==> config.mk <==
export PLATFORM = ihp-sg13g2
export DESIGN_NAME = pending_request_encoder
export DESIGN_NICKNAME = d
export VERILOG_FILES = /design/src/rtl/pending_request_encoder_pkg.sv /design/src/rtl/pending_request_encoder_pick.sv /design/src/rtl/pending_request_encoder.sv
export SDC_FILE = /design/constraint.sdc
export NUM_CORES = 1
export LEC_CHECK = 0
export BUFFER_PORTS_ARGS = -buffer_cell sg13g2_buf_2
export CAP_MARGIN = 20
export CORE_AREA = 20 20 83 86
export DETAILED_ROUTE_END_ITERATION = 8
export DIE_AREA = 0 0 103 106
export SYNTH_ARGS = -nofsm -noshare
export SYNTH_HDL_FRONTEND = slang
export SYNTH_HIERARCHICAL = 1
export SYNTH_SLANG_ARGS = --single-unit
==> constraint.sdc <==
create_clock -name clk -period 0.94 [get_ports clk]
set_input_delay 0.094 -clock clk [delete_from_list [all_inputs] [get_ports clk]]
set_output_delay 0.094 -clock clk [all_outputs]
set_load 0.01 [all_outputs]
==> src/rtl/pending_request_encoder_pkg.sv <==
// Shared definitions for the pending request encoder: FSM state encoding
// and selection policy constants.
package pending_request_encoder_pkg;

    // The handshake FSM alternates between looking for work and presenting it.
    typedef enum logic {
        IDLE = 1'b0,
        HOLD = 1'b1
    } state_t;

    // Selection policy values for the RR_MODE parameter.
    localparam int MODE_FIXED = 0;
    localparam int MODE_RR    = 1;

endpackage

==> src/rtl/pending_request_encoder_pick.sv <==
// Combinational find-first-set: returns the lowest set index of vec and a
// flag telling whether any bit was set. idx is 0 when nothing is found.
module prio_pick_lsb #(
    parameter  int N = 8,
    localparam int W = $clog2(N)
) (
    input  logic [N-1:0] vec,
    output logic [W-1:0] idx,
    output logic         found
);

    // Scan from the top down so the lowest set bit is the last one written.
    always_comb begin
        idx   = '0;
        found = 1'b0;
        for (int i = N - 1; i >= 0; i--) begin
            if (vec[i]) begin
                idx   = W'(i);
                found = 1'b1;
            end
        end
    end

endmodule

==> src/rtl/pending_request_encoder.sv <==
// Registered priority encoder: request pulses are captured into sticky
// pending bits, one eligible index is selected (fixed priority or
// round-robin) and offered on a valid/ready handshake. The served pending
// bit is cleared on acceptance unless it is re-requested in that same cycle.
module pending_request_encoder
    import pending_request_encoder_pkg::*;
#(
    parameter  int N       = 8,
    parameter  int RR_MODE = MODE_FIXED,
    localparam int W       = $clog2(N)
) (
    input  logic         clk,
    input  logic         rst,
    input  logic [N-1:0] REQ_IN,
    input  logic [N-1:0] MASK,
    output logic [W-1:0] OUT_IDX,
    output logic         OUT_VALID,
    input  logic         OUT_READY,
    output logic [N-1:0] PENDING,
    output logic         DUP_REQ
);

    state_t       state;
    state_t       state_nxt;

    logic [N-1:0] pending;
    logic [N-1:0] pending_nxt;
    logic [N-1:0] clr;
    logic [N-1:0] elig;
    logic [N-1:0] below_ptr;
    logic [N-1:0] elig_upper;

    logic [W-1:0] out_idx;
    logic [W-1:0] idx_nxt;
    logic [W-1:0] rr_ptr;
    logic [W-1:0] rr_nxt;
    logic [W-1:0] up_idx;
    logic [W-1:0] wrap_idx;
    logic [W-1:0] sel_idx;

    logic         out_valid;
    logic         valid_nxt;
    logic         dup_req;
    logic         dup_nxt;
    logic         up_found;
    logic         wrap_found;
    logic         accept;

    // A transfer happens only while an index is actually being presented.
    assign accept = out_valid & OUT_READY;

    // One-hot clear of the index being accepted this cycle.
    always_comb begin
        clr = '0;
        if (accept) begin
            clr[out_idx] = 1'b1;
        end
    end

    // New requests are ORed in after the clear so a same-cycle re-request
    // keeps the bit set; a request landing on a bit that stays pending is a
    // duplicate.
    assign pending_nxt = (pending & ~clr) | REQ_IN;
    assign dup_nxt     = |(REQ_IN & pending & ~clr);

    // Masked channels keep their pending bit but cannot be selected.
    assign elig = pending & ~MASK;

    // Channels strictly below the round-robin pointer form the wrap region.
    always_comb begin
        below_ptr = '0;
        for (int i = 0; i < N; i++) begin
            below_ptr[i] = (W'(i) < rr_ptr);
        end
    end

    assign elig_upper = elig & ~below_ptr;

    prio_pick_lsb #(.N(N)) u_pick_upper (
        .vec   (elig_upper),
        .idx   (up_idx),
        .found (up_found)
    );

    prio_pick_lsb #(.N(N)) u_pick_wrap (
        .vec   (elig),
        .idx   (wrap_idx),
        .found (wrap_found)
    );

    // Round-robin prefers channels at or after the pointer and falls back to
    // the lowest eligible channel; fixed priority always takes the lowest.
    assign sel_idx = ((RR_MODE == MODE_RR) && up_found) ? up_idx : wrap_idx;

    // Next-state logic: select in IDLE, hold the offer stable until accepted.
    always_comb begin
        state_nxt = state;
        idx_nxt   = out_idx;
        valid_nxt = out_valid;
        rr_nxt    = rr_ptr;
        case (state)
            IDLE: begin
                if (wrap_found) begin
                    idx_nxt   = sel_idx;
                    valid_nxt = 1'b1;
                    state_nxt = HOLD;
                end
            end
            HOLD: begin
                if (OUT_READY) begin
                    valid_nxt = 1'b0;
                    rr_nxt    = (out_idx == W'(N - 1)) ? '0 : out_idx + W'(1);
                    state_nxt = IDLE;
                end
            end
            default: begin
                state_nxt = IDLE;
                valid_nxt = 1'b0;
            end
        endcase
    end

    // FSM, presented index and round-robin pointer registers.
    always_ff @(posedge clk) begin
        if (rst) begin
            state     <= IDLE;
            out_idx   <= '0;
            out_valid <= 1'b0;
            rr_ptr    <= '0;
        end else begin
            state     <= state_nxt;
            out_idx   <= idx_nxt;
            out_valid <= valid_nxt;
            rr_ptr    <= rr_nxt;
        end
    end

    // Sticky pending vector and the duplicate-request pulse.
    always_ff @(posedge clk) begin
        if (rst) begin
            pending <= '0;
            dup_req <= 1'b0;
        end else begin
            pending <= pending_nxt;
            dup_req <= dup_nxt;
        end
    end

    assign OUT_IDX   = out_idx;
    assign OUT_VALID = out_valid;
    assign PENDING   = pending;
    assign DUP_REQ   = dup_req;

endmodule
==> results.sh, run 1 <==
export IMPL_wl_metal3_um=1480
export IMPL_first_iter_violations=39
export IMPL_finalCriticalPeriod_ns=0.956
export IMPL_route_antenna_remaining_nets=0
export IMPL_max_slew_margin_pct=92.9
export IMPL_routed_via_count=911
export IMPL_worst_hold_slack_ns=0.0919
export IMPL_number_of_buffers_between_clock_root_and_the_deepest_sink=2
export IMPL_design_portCount=32
export IMPL_clk_latency_ns=0.18
export IMPL_critical_path_source_type="register"
export IMPL_timing_hold_worst_class="in2reg"
export IMPL_fin_nets=209
export IMPL_floorplan_die_width_um=103
export IMPL_p_leak_nw=101
export IMPL_place_congestion=0.517
export IMPL_row_count=16
export IMPL_drt_first_pass_iters=4
export IMPL_worst_setup_hold_path_clk_slew_ns=0.08
export IMPL_worstPathRequired_ns=1.00
export IMPL_timing_worst_setup_path_type="reg2reg"
export IMPL_fin_hold_viols=0
export IMPL_n_tap_cell=0
export IMPL_die_h_um=106
export IMPL_grt_antenna_before_repair=0
export IMPL_diodes=0
export IMPL_worst_setup_path_end_kind="register"
export IMPL_floorplan_initialDensity_pct=37.9
export IMPL_setup_violations_final=3
export IMPL_core_area_sq_mm=0.00377
export IMPL_power_per_cell_area_mw_per_mm2=611
export IMPL_io_buffers=31
export IMPL_topRoutingLayerUsed="Metal4"
export IMPL_unrepaired_setup_endpoints_after_global_routing="yes"
export IMPL_share_of_layout_cells_above_drive_strength_1_pct=35.6
export IMPL_post_synth_instance_area_sq_mm=0.00143
export IMPL_crit_path_max_fanout=2
export IMPL_post_cts_hold_buffer_count=0
export IMPL_clock_sinks=14
export IMPL_drv_fanout=0
export IMPL_numCtsBuffers=3
export IMPL_setup_tns_final_ns=-0.0247
export IMPL_drt_vias_per_instance=4.85
export IMPL_timing_clock_skew_ns=0.00421
export IMPL_yosysUniqueCellTypes=19
export IMPL_failed_checks="negative setup slack"
export IMPL_syn_mean_instance_area_sq_um=14.2
export IMPL_grt_first_pass_wirelength_um=5700
export IMPL_ys_seq_area_share_pct=48.0
export IMPL_postSynthCellCount=101
export IMPL_grt_max_degree=9
export IMPL_dr_wl_metal4_um=81
export IMPL_drv_cap=0
export IMPL_worst_slack_ns=-0.0163
export IMPL_peakVddDrop_mv=5.62
export IMPL_grt_total_usage_pct=4.82
export IMPL_critical_path_arrival_ns=1.02
export IMPL_synth_warnings=4
export IMPL_detailedPlacementHpwl_um=3030
export IMPL_run_status="finished, violations left"
export IMPL_cts_htree_levels=1
export IMPL_synth_seq_cells=14
export IMPL_avgRoutedWirePerCell_um=20.0
export IMPL_fill_cells=240
export IMPL_syn_to_final_growth_pct=56.9
export IMPL_cts_tree="built"
export IMPL_slew_violations=0
export IMPL_measured_slew_at_the_worst_slew_check_pin_ns=0.177
export IMPL_metal2_length_um=2190
export IMPL_drc=0
export IMPL_timing_fmax_mhz=1050
export IMPL_cts_root_buffer="sg13g2_buf_2"
export IMPL_drt_wl_total_um=3750
export IMPL_first_global_vias=963
export IMPL_post_place_ws_ns=-0.0838
export IMPL_total_die_area_sq_mm=0.0109
export IMPL_grt_overflow=0
export IMPL_timing_final_crit_share_pct=102
final cells by class:
cell class	instances	area [sq um]	share of cell area, %
Tie cell	14	102	4.53
Inverter	11	63.5	2.83
Clock buffer	3	27.2	1.21
Timing Repair Buffer	72	579	25.8
Sequential cell	14	695	31.0
Multi-Input combinational cell	74	777	34.6
cells in the final DEF (no fill, tap or decap), drive strengths merged, types with 2 or more instances in the layout:
| master | n |
|---|---|
| tiehi | 14 |
| nor2 | 11 |
| nand3b | 2 |
| dfrbpq | 14 |
| inv | 11 |
| a21oi | 15 |
| nor4 | 3 |
| nor2b | 11 |
| buf | 75 |
| o21ai | 9 |
| nand2 | 10 |
| nor3 | 5 |
| nand2b | 6 |
repair_timing:
item	CTS	global route
cloned	0	0
resized for setup	21	8
setup buffers	5	8
setup endpoints to repair	6	7
pin swaps	9	13
power by group:
part / internal (mW) / switching, mW
combinational: 0.155 / 0.153
sequential: 0.856 / 0.0240
clock: 0.0644 / 0.118
worst max-delay path, stage by stage, from the launching register on:
cell and delay [ns]:
sg13g2_dfrbpq_1 0.20, sg13g2_nor2b_2 0.09, sg13g2_nor2_2 0.08, sg13g2_nor2b_2 0.14
sg13g2_buf_1 0.09, sg13g2_nor2b_2 0.11, sg13g2_nand2_2 0.06, sg13g2_a21oi_2 0.07
metal layers:
layer	GRT usage [%]	up-vias
Metal5	0	-
Metal4	0	0
Metal3	7.04	16
Metal2	13.1	390
Metal1	-	505
path summary, 6_finish.rpt:
kind | start | endpoint | slack, ns | depth (start not counted)
setup reg to reg | PENDING[3] | OUT_IDX[2] | -0.02 | 7
setup / recovery | PENDING[3] | OUT_IDX[2] | -0.02 | 7
hold / removal | REQ_IN[6] | PENDING[6] | 0.09 | 3
hold reg to reg | OUT_IDX[2] | OUT_IDX[2] | 0.34 | 2
per-stage QoR:
stage	power (mW)	cells	utilization (%)	cell area (sq um)
5_1_grt	1.43	188	59.4	2240
4_1_cts	1.36	181	57.2	2160
3_3_place_gp	1.14	174	53.4	2020
2_1_floorplan	1.01	114	-	1520
3_5_place_dp	1.15	174	53.4	2020
6_report	1.37	188	59.4	2240
flip-flops by register name, indices dropped and copies added, names as in the netlist:
name	count
OUT_VALID	1
state	1
PENDING	8
DUP_REQ	1
OUT_IDX	3
Yosys cell counts, drive strengths merged:
cell type	count	area [sq um]
o21ai	9	81.6
nand2	10	72.6
nand3b	2	25.4
nor2b	11	103
nor3	5	45.4
nand2b	6	59.9
dfrbpq	14	686
or2	1	9.07
nor2	11	83.5
nor4	3	43.5
tiehi	1	7.26
nand3	1	9.07
buf	1	7.26
inv	11	59.9
a21oi	15	136
logic make-up after synthesis:
family	after synthesis	share of synthesized area (%)
and+or+nand+nor	50	31.6
other	1	0.508
AOI/OAI and AO/OA	24	15.2
buffers and inverters	12	4.70
DFF	14	48.0
(Power assumes the default switching activity.)
==> run 2, diff against run 1 <==
ABC_AREA = 1   (was unset)
PLACE_DENSITY = 0.66   (was unset)
==> run 2 against run 1 <==
  * The flow still finishes with violations (negative setup slack)
  * Sequential power up 0.6%
  * Cell area decreased by 5.3%
  * Synthesized cell count grew 13%
  * Area after synthesis increased by 5.3%
  * Worst hold slack worse by 0.026 ns
  * Largest power group unchanged
  * Highest routed layer unchanged
==> results.sh, run 2 <==
export IMPL_timing_clock_skew_ns=0.00272
export IMPL_clk_latency_ns=0.18
export IMPL_detailedPlacementHpwl_um=2850
export IMPL_cts_htree_levels=1
export IMPL_yosysUniqueCellTypes=18
export IMPL_synth_warnings=4
export IMPL_routed_via_count=870
export IMPL_place_congestion=0.519
export IMPL_final_cell_area_sq_mm=0.00212
export IMPL_crit_path_max_incr_delay_ns=0.21
export IMPL_grt_total_usage_pct=4.54
export IMPL_unrepaired_setup_endpoints_after_global_routing="yes"
export IMPL_worstPathRequired_ns=1.00
export IMPL_measured_slew_at_the_worst_slew_check_pin_ns=0.149
export IMPL_slew_violations=0
export IMPL_synth_seq_cells=14
export IMPL_fin_util_pct=56.3
export IMPL_timing_fmax_mhz=1040
export IMPL_critical_path_source_type="register"
export IMPL_grt_overflow=0
export IMPL_drv_cap=0
export IMPL_numCtsBuffers=3
export IMPL_peakVddDrop_mv=6.48
export IMPL_row_count=16
export IMPL_ff2ff_path_depth=9
export IMPL_finalCriticalPeriod_ns=0.962
export IMPL_die_h_um=106
export IMPL_drt_vias_per_instance=4.73
export IMPL_post_place_ws_ns=-0.0589
export IMPL_reg2reg_setup_slack_ns=-0.02
export IMPL_worst_slack_ns=-0.0222
export IMPL_ys_seq_area_share_pct=45.5
export IMPL_number_of_buffers_between_clock_root_and_the_deepest_sink=2
export IMPL_io_buffers=31
export IMPL_diodes=0
export IMPL_place_detailed_instances=168
export IMPL_timing_final_crit_share_pct=102
export IMPL_postSynthCellCount=114
export IMPL_drt_first_pass_iters=4
export IMPL_run_status="finished, violations left"
export IMPL_drc=0
export IMPL_floorplan_initialDensity_pct=39.9
export IMPL_holdPathStages=2
export IMPL_cts_tree="built"
export IMPL_fin_hold_viols=0
export IMPL_placedInstanceArea_sq_mm=0.00196
export IMPL_worst_setup_hold_path_clk_slew_ns=0.08
export IMPL_largest_reg_flops=8
export IMPL_post_synth_top_area_cell="sg13g2_dfrbpq_1"
export IMPL_drt_wl_total_um=3420
export IMPL_failed_checks="negative setup slack"
export IMPL_first_global_vias=891
export IMPL_syn_mean_instance_area_sq_um=13.2
export IMPL_post_cts_hold_buffer_count=0
export IMPL_design_portCount=32
export IMPL_drv_fanout=0
export IMPL_total_die_area_sq_mm=0.0109
export IMPL_crit_path_max_fanout=5
export IMPL_first_iter_violations=56
export IMPL_final_cells=184
export IMPL_core_area_sq_mm=0.00377
export IMPL_max_slew_margin_pct=94.0
export IMPL_timing_worst_setup_path_type="reg2reg"
export IMPL_layout_commonest_cell="sg13g2_buf_2"
export IMPL_synth_main_ff_cell="sg13g2_dfrbpq_1"
export IMPL_clock_sinks=14
export IMPL_route_antenna_remaining_nets=0
export IMPL_n_tap_cell=0
export IMPL_fin_nets=205
export IMPL_worst_setup_path_end_kind="register"
export IMPL_power_per_cell_area_mw_per_mm2=636
export IMPL_cts_root_buffer="sg13g2_buf_2"
export IMPL_crit_path_cell_chain="inv_2 -> nor2_2 -> nor4_2 -> nand2_2 -> inv_2 -> nor2_2 -> buf_1 -> buf_1 -> a21oi_1"
export IMPL_setup_violations_final=1
export IMPL_grt_first_pass_wirelength_um=5410
export IMPL_critical_path_arrival_ns=1.02
export IMPL_most_instantiated_library_cell_after_synthesis="sg13g2_nor2_1"
export IMPL_post_synth_instance_area_sq_mm=0.00151
export IMPL_avgRoutedWirePerCell_um=18.6
export IMPL_share_of_layout_cells_above_drive_strength_1_pct=35.9
export IMPL_synth_largest_type_area_fraction_pct=45.5
export IMPL_floorplan_die_width_um=103
export IMPL_timing_hold_worst_class="in2reg"
export IMPL_cp_slowest_cell="sg13g2_dfrbpq_2"
export IMPL_grt_max_degree=8
export IMPL_synth_top_area_cells="sg13g2_dfrbpq_1, sg13g2_nor2_1, sg13g2_a21oi_1, sg13g2_nand2_1, sg13g2_inv_1"
export IMPL_p_leak_nw=112
export IMPL_post_synth_most_frequent_cells="sg13g2_nor2_1, sg13g2_inv_1, sg13g2_a21oi_1, sg13g2_dfrbpq_1, sg13g2_nand2_1"
export IMPL_mostFrequentLayoutCells="sg13g2_buf_2, sg13g2_buf_1, sg13g2_nor2_1"
export IMPL_grt_antenna_before_repair=0
export IMPL_syn_to_final_growth_pct=41.1
## run 2: cell count changes in the layout (fill, tap and decap cells not counted), moves of 4 or more
| cell | delta |
|---|---|
| sg13g2_buf_1 | -18 |
| sg13g2_inv_2 | +5 |
| sg13g2_nand2_1 | +8 |
| sg13g2_nand2b_1 | -4 |
| sg13g2_nor2_1 | +9 |
| sg13g2_nor2_2 | +4 |
| sg13g2_nor2b_2 | -4 |
| sg13g2_o21ai_1 | -5 |
## run 2: final cells by class
type / count / area (sq um)
inverter: 19 / 116
fill: 223 / 1650
tie: 14 / 102
clock buffer: 3 / 27.2
sequential: 14 / 689
timing repair buffer: 55 / 457
multi-input combinational: 79 / 733
## run 2: kinds of logic (layout without fill, tap and decap cells)
| family | after synthesis | count (layout) | share of synthesized area, % |
|---|---|---|---|
| AO/OA/AOI/OAI | 21 | 21 | 13.3 |
| buffers and inverters | 20 | 77 | 7.47 |
| flip-flops | 14 | 14 | 45.5 |
| other | 1 | 14 | 0.482 |
| AND/OR/NAND/NOR | 58 | 58 | 33.3 |
## run 2: timing repair
| item | CTS | global route |
|---|---|---|
| setup buffers | 7 | 6 |
| pin swaps | 4 | 6 |
| resized for setup | 10 | 7 |
| endpoints found under the setup margin | 4 | 5 |
## run 2: final timing paths
| path | start | endpoint |
|---|---|---|
| max reg2reg | PENDING[5] | OUT_IDX[2] |
| max | PENDING[5] | OUT_IDX[2] |
| min | rst | PENDING[5] |
| min reg2reg | OUT_VALID | OUT_VALID |
## run 2: stage by stage
stage / TNS (ns) / hold slack [ns] / power [mW]
2_1_floorplan: 0 / 0.189 / 1.03
3_3_place_gp: 0 / 0.260 / 1.14
3_5_place_dp: -0.0589 / 0.257 / 1.15
4_1_cts: -0.0180 / 0.0489 / 1.35
5_1_grt: -0.247 / 0.0464 / 1.42
6_report: -0.0222 / 0.0661 / 1.35
## run 2: power breakdown
| part | switching (mW) | internal (mW) |
|---|---|---|
| sequential | 0.0264 | 0.858 |
| clock | 0.119 | 0.0645 |
| combinational | 0.147 | 0.135 |
## run 2: worst max-delay path: cells and delay by family, from the launching register on
kind                   cells  cell delay, ns
and+or+nand+nor            4            0.35
buffers and inverters      4            0.22
AOI/OAI and AO/OA          1            0.07
DFF                        1            0.21
## run 2: metal layers
metal   global-route usage, %  wire, um
Metal2                   13.3      2030
Metal3                   5.96      1340
Metal4                      0        52
Metal5                      0         0
